File: config.mk
export PLATFORM = asap7
export DESIGN_NAME = core_pipeline_ctrl
export DESIGN_NICKNAME = d
export VERILOG_FILES = /design/src/rtl/core_pkg.sv /design/src/rtl/sat_counter.sv /design/src/rtl/core_pipeline_ctrl.sv
export SDC_FILE = /design/constraint.sdc
export NUM_CORES = 1
export LEC_CHECK = 0
export ABC_AREA = 1
export ABC_CLOCK_PERIOD_IN_PS = 1030
export BUFFER_PORTS_ARGS = -buffer_cell BUFx4_ASAP7_75t_R
export CORE_MARGIN = 2
export CORE_UTILIZATION = 40
export CORNER = WC
export DETAILED_ROUTE_END_ITERATION = 6
export SLEW_MARGIN = 0
export SYNTH_ARGS = -nofsm -noshare
export SYNTH_HDL_FRONTEND = slang
export SYNTH_SLANG_ARGS = --single-unit
File: constraint.sdc
# times in ps, capacitances in fF
create_clock -name clk_i -period 1030 [get_ports clk_i]
set_clock_uncertainty 15 [all_clocks]
set_input_delay 154.5 -clock clk_i [delete_from_list [all_inputs] [get_ports clk_i]]
set_output_delay 154.5 -clock clk_i [all_outputs]
set_load 0.5 [all_outputs]
File: src/rtl/core_pkg.sv
// rtl/core_pkg.sv - shared pipeline stage indices and constants for the core
package core_pkg;

    localparam int STG_IF  = 0;
    localparam int STG_ID  = 1;
    localparam int STG_EX  = 2;
    localparam int STG_MEM = 3;
    localparam int STG_WB  = 4;

    // addi x0, x0, 0
    localparam logic [31:0] NOP_INSTR = 32'h0000_0013;

    localparam int CNT_W_DEF = 32;

endpackage

File: src/rtl/sat_counter.sv
// rtl/sat_counter.sv - saturating up-counter with synchronous clear
module sat_counter #(
    parameter int W = 32
) (
    input  logic         clk_i,
    input  logic         rst_i,
    input  logic         inc_i,
    input  logic         clr_i,
    output logic [W-1:0] cnt_o
);

    logic [W-1:0] cnt_q, cnt_d;

    always_comb begin
        cnt_d = cnt_q;
        if (clr_i) begin
            cnt_d = '0;
        end else if (inc_i && (cnt_q != '1)) begin
            cnt_d = cnt_q + 1'b1;
        end
    end

    always_ff @(posedge clk_i or posedge rst_i) begin
        if (rst_i) begin
            cnt_q <= '0;
        end else begin
            cnt_q <= cnt_d;
        end
    end

    assign cnt_o = cnt_q;

endmodule

File: src/rtl/core_pipeline_ctrl.sv
// rtl/core_pipeline_ctrl.sv - per-stage hold/bubble/flush control with freeze,
// deferred redirects and saturating performance counters
module core_pipeline_ctrl
    import core_pkg::*;
#(
    parameter int                    NUM_STAGES   = 5,
    parameter int                    NUM_SRC      = 4,
    parameter logic [NUM_SRC*3-1:0]  SRC_STAGE    = {3'd1, 3'd2, 3'd2, 3'd1},
    parameter int                    REDIRECT_STG = STG_MEM,
    parameter int                    BLOCK_HOLD   = 1,
    parameter int                    CNT_W        = CNT_W_DEF
) (
    input  logic                  clk_i,
    input  logic                  rst_i,
    input  logic                  instr_cache_blocking_n_i,
    input  logic                  data_cache_blocking_n_i,
    input  logic [NUM_SRC-1:0]    stall_req_i,
    input  logic                  redirect_i,
    input  logic                  cnt_clr_i,
    output logic [NUM_STAGES-1:0] hold_o,
    output logic [NUM_STAGES-1:0] bubble_o,
    output logic [NUM_STAGES-1:0] flush_o,
    output logic                  wb_en_o,
    output logic [CNT_W-1:0]      cycle_cnt_o,
    output logic [CNT_W-1:0]      freeze_cnt_o,
    output logic [CNT_W-1:0]      stall_cnt_o,
    output logic [CNT_W-1:0]      flush_cnt_o
);

    logic [2:0] hold_cnt_q, hold_cnt_d;
    logic       redirect_pend_q, redirect_pend_d;
    logic       freeze;
    logic       stall_any;
    logic [2:0] depth;
    logic       apply;

    // Returns {any stall, deepest stalled stage}; a busy I-cache stalls only IF.
    function automatic logic [3:0] stall_depth(input logic [NUM_SRC-1:0] req,
                                               input logic ic_busy);
        logic       valid;
        logic [2:0] k;
        valid = ic_busy;
        k     = 3'd0;
        for (int i = 0; i < NUM_SRC; i++) begin
            if (req[i]) begin
                valid = 1'b1;
                if (SRC_STAGE[i*3 +: 3] > k) begin
                    k = SRC_STAGE[i*3 +: 3];
                end
            end
        end
        return {valid, k};
    endfunction

    always_comb begin
        freeze             = ~data_cache_blocking_n_i | (hold_cnt_q != 3'd0);
        {stall_any, depth} = stall_depth(stall_req_i, ~instr_cache_blocking_n_i);
        hold_o             = '0;
        bubble_o           = '0;
        flush_o            = '0;
        apply              = 1'b0;
        if (freeze) begin
            hold_o = '1;
        end else begin
            if (stall_any) begin
                for (int s = 0; s < NUM_STAGES; s++) begin
                    if (s <= int'(depth))     hold_o[s]   = 1'b1;
                    if (s == int'(depth) + 1) bubble_o[s] = 1'b1;
                end
            end
            apply = (redirect_i | redirect_pend_q) & ~hold_o[REDIRECT_STG];
            // Flushed stages load a NOP regardless of any hold or bubble there.
            if (apply) begin
                for (int s = STG_IF + 1; s <= REDIRECT_STG; s++) begin
                    flush_o[s]  = 1'b1;
                    hold_o[s]   = 1'b0;
                    bubble_o[s] = 1'b0;
                end
            end
        end
    end

    always_comb begin
        hold_cnt_d = hold_cnt_q;
        if (!data_cache_blocking_n_i) begin
            hold_cnt_d = 3'(BLOCK_HOLD);
        end else if (hold_cnt_q != 3'd0) begin
            hold_cnt_d = hold_cnt_q - 3'd1;
        end
        redirect_pend_d = (redirect_i | redirect_pend_q) & ~apply;
    end

    always_ff @(posedge clk_i or posedge rst_i) begin
        if (rst_i) begin
            hold_cnt_q      <= 3'd0;
            redirect_pend_q <= 1'b0;
        end else begin
            hold_cnt_q      <= hold_cnt_d;
            redirect_pend_q <= redirect_pend_d;
        end
    end

    assign wb_en_o = ~freeze;

    sat_counter #(.W(CNT_W)) u_cycle_cnt (
        .clk_i (clk_i),
        .rst_i (rst_i),
        .inc_i (1'b1),
        .clr_i (cnt_clr_i),
        .cnt_o (cycle_cnt_o)
    );

    sat_counter #(.W(CNT_W)) u_freeze_cnt (
        .clk_i (clk_i),
        .rst_i (rst_i),
        .inc_i (freeze),
        .clr_i (cnt_clr_i),
        .cnt_o (freeze_cnt_o)
    );

    sat_counter #(.W(CNT_W)) u_stall_cnt (
        .clk_i (clk_i),
        .rst_i (rst_i),
        .inc_i ((|hold_o) & ~freeze),
        .clr_i (cnt_clr_i),
        .cnt_o (stall_cnt_o)
    );

    sat_counter #(.W(CNT_W)) u_flush_cnt (
        .clk_i (clk_i),
        .rst_i (rst_i),
        .inc_i (apply),
        .clr_i (cnt_clr_i),
        .cnt_o (flush_cnt_o)
    );

endmodule
==> reports/metrics.yaml, run 1 <==
status: "completed"
synth_compound_area_frac: 0.150
cp_top_family: "simple AND/OR/NAND/NOR gates"
worstPathRequired_ps: 1109
root_buffer: "BUFx4"
rr_endpoint: "u_freeze_cnt.cnt_o[30]"
cts_setup_buffers: 0
track_usage: 0.0769
place.port_buffers: 149
worstPathMaxFanout: 18
worst_slack_ps: 357
cp_cell_sequence: "NOR2x2 > NAND2x1 > NOR2x2 > AND2x2 > AOI21x1 > BUFx2 > AOI21x1 > NOR2x1"
finalCritPeriodShare: 0.654
r2r_start: "u_freeze_cnt.cnt_o[0]"
crit_arrival_ps: 752
final_hold_viol_count: 0
grt_pass1_wl_um: 5340
grt_pass1_vias: 9733
ff2ff_path_depth: 8
synth-xor-area-share: 0.0451
netlist_instances: 1201
cts_buffers: 17
postSynth.asyncResetShare: 1.00
slowest_delay_ps: 122
syn_area_sq_um: 149
fmaxAchievable_mhz: 1480
p_leak_nw: 2130
coreArea_sq_um: 363
viasPerCell: 6.53
die_y_um: 23.3
hold_buffers: 0
antenna_cells: 0
cellPowerDensity_nw_per_um2: 1230
die_x_um: 23.3
drive_above_1_share: 0.226
fin_nets: 1472
holdCritPathClass: "primary input to async pin"
crit_type: "flop to flop"
area_growth_syn_to_layout_pct: 17.7
antenna_left: 0
synthSimpleGateAreaFrac: 0.380
synth_warnings: 1
crit_end: "u_freeze_cnt.cnt_o[30]"
fp.dieArea_sq_um: 544
critical_path.startpoint: "u_freeze_cnt.cnt_o[0]"
place_congestion: 0.569
synth.most_common_cell: "NOR2x1"
yosys_register_bits: 132
routed_wl_um: 3420
cts_tree: "done"
rsz0062_at_grt: "false"
synth_top_area_cell: "DFFASRHQNx1"
setup_tns_ps: 0
synth_area_leaders: "DFFASRHQNx1 (34%), NOR2x1 (12%), NAND2x1 (12%)"
synth_ff_type: "DFFASRHQNx1"
yosysSeqAreaShare: 0.335
slew_headroom: 0.189
cts_sinks: 132
place_ws_ps: 337
cp.depth: 8
clk_pin_slew_ps: 25
synth_top_cells_by_count: "NOR2x1 (205), NAND2x1 (201), INVx1 (173)"
yosysTopAreaCellShare: 0.335
clock_path_buffers: 2
synth_comb_area_leader: "simple AND/OR/NAND/NOR gates"
drt_iter0_markers: 126
dp_hpwl_um: 2620
clkLatencyLatePin_ps: 129
grt_max_degree: 65
r2r_slack_ps: 357
setup_violations: 0
vias: 10546
avgSynthCellArea_sq_um: 0.124
drc: 0
max_cap_viol_count: 0
worst_pin_slew_ps: 260
dr.pass1.iters: 3
period_minus_slack_ps: 673
start_util: 0.411
end_kind: "flop"
rows: 70
routedWlPerCell_um: 2.12
worstSetupStartpointType: "flop"
synthAdderAreaFrac: 0
io_pins: 154
ir_drop_v: 0.000734
multi_input_area_sq_um: 86.0
nFillCells: 2085
finalMaxSlewViolations: 0
h-tree-depth: 4
seq_area_sq_um: 50.0
cts-resized-gates: 0
yosysUniqueCellTypes: 36
crit_buf_inv: 1
slowest_stage: "DFFASRHQNx1"
overflow: 0
==> where the power goes <==
| group | total [mW] | leakage [nW] | internal, mW | switching (mW) |
|---|---|---|---|---|
| registers | 0.0684 | 240 | 0.0668 | 0.00126 |
| logic | 0.0269 | 1800 | 0.00649 | 0.0186 |
| clock network | 0.120 | 97.6 | 0.0653 | 0.0550 |
| total | 0.216 | 2130 | 0.139 | 0.0748 |
==> how the worst min path moves through the flow <==
| stage | startpoint | to | slack [ps] | cells after the start |
|---|---|---|---|---|
| CTS | data_cache_blocking_n_i | hold_cnt_q[0] | 66 | 3 |
| global placement | u_flush_cnt.cnt_o[2] | u_flush_cnt.cnt_o[2] | 78 | 1 |
| finish | rst_i | u_cycle_cnt.cnt_o[22] | 70 | 2 |
| detailed placement | u_cycle_cnt.cnt_o[23] | u_cycle_cnt.cnt_o[23] | 79 | 1 |
| floorplan | u_flush_cnt.cnt_o[2] | u_flush_cnt.cnt_o[2] | 74 | 1 |
| global route | data_cache_blocking_n_i | hold_cnt_q[0] | 62 | 3 |
==> cells in the final DEF, fill, tap and decap left out, types with 10 or more instances in the layout <==
cell,netlist,layout
AND2x2,53,53
OAI22x1,10,10
OAI21x1,95,95
DFFASRHQNx1,132,132
OA21x2,15,15
BUFx10,0,18
INVx2,12,12
AOI21x1,38,38
NAND3x1,47,47
OR3x1,13,13
AO21x1,29,29
XOR2x2,41,41
NOR2x1,205,205
NOR3x1,11,11
BUFx4,1,150
NAND2x1,201,201
TIEHIx1,1,132
AND3x1,42,42
INVx1,173,171
==> area by class of cell <==
type	count	area share
clock inverters	13	0.00796
inverters	186	0.0484
tie cells	136	0.0338
clock buffers	19	0.0215
multi-input cells	829	0.489
repair buffers	160	0.0915
well taps	140	0.0232
flip-flops and latches	132	0.285
==> through the flow <==
step                hold slack, ps  area, sq um  utilization  power (mW)  std cells
floorplan                     74.0          155            -      0.0931       1335
global placement              78.1          171        0.470      0.0970       1583
detailed placement            78.8          171        0.470      0.0971       1583
CTS                           65.7          176        0.484       0.219       1615
global route                  62.3          176        0.484       0.224       1615
finish                        70.2          176        0.484       0.216       1615
==> kinds of logic (layout without fill, tap and decap cells) <==
logic type	count (synthesis)	after routing
other	2	136
buffers and inverters	238	378
AOI/OAI and AO/OA	195	195
xor gates and xnor gates	42	42
DFF	132	132
and+or+nand+nor	592	592
==> state kept, by name, indices dropped and copies added (netlist names) <==
signal,count
u_cycle_cnt.cnt_o,32
u_flush_cnt.cnt_o,32
u_freeze_cnt.cnt_o,32
u_stall_cnt.cnt_o,32
hold_cnt_q,3
redirect_pend_q,1
==> per-layer routing <==
layer / vias up / wire length (um) / track usage
M1: 4096 / - / -
M2: 5904 / 1410 / 0.178
M3: 454 / 1630 / 0.149
M4: 92 / 300 / 0.0329
M5: 0 / 79 / 0.0151
M6: 0 / 0 / 0
M7: - / 0 / 0
(Power assumes the default switching activity.)
==> run 2: changes to the inputs <==
--- a/config.mk
+++ b/config.mk
@@ -6,7 +6,7 @@
 export NUM_CORES = 1
 export LEC_CHECK = 0
 export ABC_AREA = 1
-export ABC_CLOCK_PERIOD_IN_PS = 1030
+export ABC_CLOCK_PERIOD_IN_PS = 600
 export BUFFER_PORTS_ARGS = -buffer_cell BUFx4_ASAP7_75t_R
 export CORE_MARGIN = 2
 export CORE_UTILIZATION = 40
==> constraint.sdc (replaced) <==
# times in ps, capacitances in fF
create_clock -name clk_i -period 600 [get_ports clk_i]
set_clock_uncertainty 15 [all_clocks]
set_input_delay 90 -clock clk_i [delete_from_list [all_inputs] [get_ports clk_i]]
set_output_delay 90 -clock clk_i [all_outputs]
set_load 0.5 [all_outputs]
==> run 2 against run 1 <==
Net effect:
- core utilization rose by 0.87 points
- wire length rose by 1.4%
- sequential power rose by 71%
- global-route usage rose by 0.18 points
- largest cell class unchanged
- largest power group unchanged
==> reports/metrics.yaml, run 2 (same netlist as run 1, synthesis figures left out) <==
die_x_um: 23.3
worstPathMaxFanout: 4
end_kind: "primary output"
dr.pass1.iters: 4
fmaxAchievable_mhz: 1740
finalMaxSlewViolations: 0
rsz0062_at_grt: "false"
overflow: 0
crit_type: "flop to primary output"
rows: 70
routedWlPerCell_um: 2.09
cellPowerDensity_nw_per_um2: 2040
final_hold_viol_count: 0
place_congestion: 0.592
antenna_left: 0
post_dp_cell_area_sq_um: 174
drc: 0
worst_pin_slew_ps: 231
final_cell_count_no_fill: 1658
m2_length_um: 1410
cts_sinks: 132
clock_path_buffers: 2
holdCritPathClass: "primary input to async pin"
area_growth_syn_to_layout_pct: 19.9
clkLatencyLatePin_ps: 128
grt_pass1_vias: 10120
grt_pass1_wl_um: 5460
place.port_buffers: 149
ff2ff_path_depth: 9
dp_cells: 1623
p_leak_nw: 2200
slew_headroom: 0.277
start_util: 0.411
routed_wl_um: 3460
cts_buffers: 17
max_cap_viol_count: 0
layout_common_cells: "NOR2x1 (205), NAND2x1 (201), INVx1 (171)"
setup_tns_ps: 0
die_y_um: 23.3
vias: 10763
antenna_cells: 0
track_usage: 0.0786
worstPathRequired_ps: 495
seq_area_sq_um: 50.0
period_minus_slack_ps: 575
layout_commonest_cell: "NOR2x1"
rr_endpoint: "u_stall_cnt.cnt_o[10]"
setup_violations: 0
h-tree-depth: 4
dr_wl_m3_um: 1640
worstSetupStartpointType: "flop"
cts_tree: "done"
drive_above_1_share: 0.249
finalCritPeriodShare: 0.958
r2r_slack_ps: 36
r2r_start: "hold_cnt_q[0]"
status: "completed"
coreArea_sq_um: 363
nFillCells: 2034
grt_max_degree: 76
design_area_sq_um: 179
fin_nets: 1515
viasPerCell: 6.49
crit_arrival_ps: 470
clk_pin_slew_ps: 24
io_pins: 154
root_buffer: "BUFx4"
wl_m4_um: 317
ir_drop_v: 0.00151
fp.dieArea_sq_um: 544
multi_input_area_sq_um: 86.0
drt_iter0_markers: 180
dp_hpwl_um: 2700
## run 2: changes by cell type in the layout (fill, tap and decap cells not counted), sizes merged
| cell | before | now |
|---|---|---|
| BUF | 179 | 221 |
| INV | 198 | 199 |
## run 2: layer usage
layer | up-vias | part of all wire | track usage
M7 | - | 0 | 0
M6 | 0 | 0 | 0
M5 | 0 | 0.029 | 0.0190
M4 | 99 | 0.092 | 0.0305
M3 | 537 | 0.47 | 0.155
M2 | 5945 | 0.41 | 0.179
M1 | 4182 | - | -
## run 2: per-stage QoR
stage | utilization | setup slack, ps | hold slack (ps) | power, mW
2_1_floorplan | - | 98.7 | 74.0 | 0.159
3_3_place_gp | 0.478 | 47.2 | 78.0 | 0.166
3_5_place_dp | 0.478 | 40.4 | 78.0 | 0.166
4_1_cts | 0.493 | 13.3 | 2.32 | 0.370
5_1_grt | 0.493 | 2.00 | 1.43 | 0.381
6_report | 0.493 | 25.0 | 9.84 | 0.366
## run 2: worst max-delay path by stage
stage                                        to  slack [ps]  depth (start not counted)                   from
final                               bubble_o[3]          25                          7          hold_cnt_q[0]
after global routing                bubble_o[3]           2                          7          hold_cnt_q[0]
after CTS                           bubble_o[3]          13                          7          hold_cnt_q[0]
after detailed placement  u_stall_cnt.cnt_o[10]          40                          9   u_stall_cnt.cnt_o[0]
after global placement    u_stall_cnt.cnt_o[10]          47                          9   u_stall_cnt.cnt_o[0]
after floorplan           u_freeze_cnt.cnt_o[8]          99                          9  u_freeze_cnt.cnt_o[0]
## run 2: worst max-delay path, cell delays in order, from the launching register on
cell and delay [ps]:
DFFASRHQNx1 108, AND2x4 48, NAND2x2 24, NOR2x2 37, AND3x2 42, INVx1 22
NOR2x1 18, BUFx4 42
## run 2: where the power goes
| group | switching (mW) | leakage [nW] | internal, mW | total [mW] |
|---|---|---|---|---|
| Combinational | 0.0326 | 1870 | 0.0122 | 0.0467 |
| Clock | 0.0953 | 94.1 | 0.107 | 0.202 |
| Sequential | 0.00183 | 240 | 0.115 | 0.117 |
## run 2: layout make-up
class / count / area share
clock buffer: 18 / 0.0200
clock inverter: 14 / 0.00815
inverter: 186 / 0.0476
multi-input combinational: 829 / 0.480
sequential: 132 / 0.280
tap: 140 / 0.0228
tie: 136 / 0.0332
timing repair buffer: 203 / 0.108
## run 2: repair_timing
item                                    in CTS  in global routing
endpoints found under the setup margin       2                  1
gates resized for setup                      0                  1
hold endpoints to repair                     1                  0
hold buffers                                 1                  0
setup buffers                                2                  0
==> run 3: changes to the inputs <==
--- a/config.mk
+++ b/config.mk
@@ -8,11 +8,13 @@
 export ABC_AREA = 1
 export ABC_CLOCK_PERIOD_IN_PS = 600
 export BUFFER_PORTS_ARGS = -buffer_cell BUFx4_ASAP7_75t_R
-export CORE_MARGIN = 2
 export CORE_UTILIZATION = 40
 export CORNER = WC
 export DETAILED_ROUTE_END_ITERATION = 6
+export GPL_ROUTABILITY_DRIVEN = 0
 export SLEW_MARGIN = 0
 export SYNTH_ARGS = -nofsm -noshare
 export SYNTH_HDL_FRONTEND = slang
+export SYNTH_HIERARCHICAL = 1
+export SYNTH_MINIMUM_KEEP_SIZE = 0
 export SYNTH_SLANG_ARGS = --single-unit
==> run 3 against run 2 <==
Net effect:
- worst setup slack better by 9.0 ps
- cell count up 2.2%
- fmax up 1.6%
- flip-flop and latch count unchanged
- non-clock buffer count down 30
- critical path type unchanged
==> reports/metrics.yaml, run 3 <==
antenna_cells: 0
ir_drop_v: 0.00120
nFillCells: 2175
p_leak_nw: 2230
setup_tns_ps: 0
yosysTopAreaCellShare: 0.309
routed_wl_um: 3590
worstPathMaxFanout: 6
cellPowerDensity_nw_per_um2: 2000
fin_hold_ws_ps: 16.6
crit_arrival_ps: 461
synth-xor-area-share: 0.0683
finalCritPeriodShare: 0.943
syn_area_sq_um: 162
yosysUniqueCellTypes: 30
setup_violations: 0
postSynth.asyncResetShare: 1.00
antenna_left: 0
avgSynthCellArea_sq_um: 0.129
synthAdderAreaFrac: 0
coreArea_sq_um: 401
rr_endpoint: "u_stall_cnt/cnt_o[18]"
drt_iter0_markers: 191
dp_hpwl_um: 2740
cts_tree: "done"
viasPerCell: 6.60
yosys_register_bits: 132
rows: 74
synth_compound_area_frac: 0.152
synth_top_cells_by_count: "NAND2x1 (210), NOR2x1 (201), INVx1 (193)"
grt_pass1_vias: 10783
fmaxAchievable_mhz: 1770
end_kind: "primary output"
finalMaxSlewViolations: 0
crit_type: "flop to primary output"
root_buffer: "BUFx4"
drc: 0
synth_top_area_cell: "DFFASRHQNx1"
holdCritPathClass: "primary input to flop"
multi_input_area_sq_um: 99.3
clk_pin_slew_ps: 22
grt_pass1_wl_um: 5650
overflow: 0
seq_area_sq_um: 50.0
area_growth_syn_to_layout_pct: 17.5
routedWlPerCell_um: 2.12
ff2ff_path_depth: 8
final_hold_viol_count: 0
crit_end: "hold_o[2]"
r2r_start: "u_stall_cnt/cnt_o[4]"
synth_area_leaders: "DFFASRHQNx1 (31%), OAI21x1 (13%), NAND3x1 (11%)"
layout_common_cells: "NAND2x1 (210), NOR2x1 (201), INVx1 (185)"
die_y_um: 22.1
fp.dieArea_sq_um: 490
io_pins: 154
max_cap_viol_count: 0
place.port_buffers: 149
synthSimpleGateAreaFrac: 0.393
post_dp_cell_area_sq_um: 186
grt_max_degree: 33
design_area_sq_um: 190
synth_comb_area_leader: "simple AND/OR/NAND/NOR gates"
synth.most_common_cell: "NAND2x1"
die_x_um: 22.1
yosysSeqAreaShare: 0.309
synth_ff_type: "DFFASRHQNx1"
h-tree-depth: 4
min_path_cells: 3
worstSetupStartpointType: "flop"
netlist_instances: 1258
synth_warnings: 36
clkLatencyLatePin_ps: 134
worst_pin_slew_ps: 265
cts_buffers: 17
track_usage: 0.0926
slew_headroom: 0.171
drive_above_1_share: 0.213
critical_path.startpoint: "hold_cnt_q[1]"
fin_nets: 1551
clock_path_buffers: 2
vias: 11188
worstPathRequired_ps: 495
r2r_slack_ps: 48
dr.pass1.iters: 3
start_util: 0.404
rsz0062_at_grt: "false"
status: "completed"
period_minus_slack_ps: 566
cts_sinks: 132
layout_commonest_cell: "NAND2x1"
[run 3: cell families (layout without fill, tap and decap cells)]
| family | after synthesis | count (layout) |
|---|---|---|
| buffers and inverters | 240 | 396 |
| other | 6 | 138 |
| xor gates and xnor gates | 69 | 69 |
| DFF | 132 | 132 |
| and+or+nand+nor | 600 | 600 |
| AOI/OAI and AO/OA | 211 | 211 |
[run 3: area by class of cell]
class,count,area share
clock buffers,24,0.0231
inverters,199,0.0470
multi-input cells,880,0.522
flip-flops and latches,132,0.263
well taps,148,0.0227
tie cells,138,0.0317
repair buffers,173,0.0911
[run 3: power breakdown]
group | leakage (nW) | internal [mW] | switching (mW)
registers | 243 | 0.120 | 0.00463
clock network | 87.9 | 0.117 | 0.0773
logic | 1900 | 0.0191 | 0.0415
total | 2230 | 0.256 | 0.123
[run 3: how the worst min path moves through the flow]
| stage | slack [ps] | endpoint | from |
|---|---|---|---|
| 4_1_cts | 8 | hold_cnt_q[1] | data_cache_blocking_n_i |
| 3_5_place_dp | 88 | u_stall_cnt/cnt_o[3] | u_stall_cnt/cnt_o[3] |
| 6_report | 17 | hold_cnt_q[1] | data_cache_blocking_n_i |
| 2_1_floorplan | 60 | hold_cnt_q[0] | rst_i |
| 3_3_place_gp | 87 | u_stall_cnt/cnt_o[3] | u_stall_cnt/cnt_o[3] |
| 5_1_grt | 2 | hold_cnt_q[1] | data_cache_blocking_n_i |
[run 3: layer usage]
| layer | track usage | up-vias | wire, um |
|---|---|---|---|
| M1 | - | 4315 | - |
| M2 | 0.215 | 6339 | 1520 |
| M3 | 0.179 | 430 | 1720 |
| M4 | 0.0330 | 104 | 235 |
| M5 | 0.0277 | 0 | 118 |
| M6 | 0 | 0 | 0 |
| M7 | 0 | - | 0 |
[run 3: what timing repair did]
action / in CTS / in global routing
gates resized for setup: 0 / 0
setup buffers: 0 / 2
hold endpoints to repair: 17 / 0
hold buffers: 4 / 0
endpoints found under the setup margin: 0 / 2
[run 3: stage by stage]
stage,std cells,setup WS (ps),utilization,power (mW)
2_1_floorplan,1390,114,-,0.175
3_3_place_gp,1664,60.1,0.462,0.189
3_5_place_dp,1664,51.7,0.462,0.189
4_1_cts,1692,12.6,0.474,0.386
5_1_grt,1694,2.34,0.474,0.398
6_report,1694,34.0,0.474,0.381
[run 3: worst max-delay path: stages, from the launching register on]
cell	delay [ps]
DFFASRHQNx1	117
AND2x4	51
NAND3x2	20
BUFx2	55
AO31x2	48
BUFx4	35
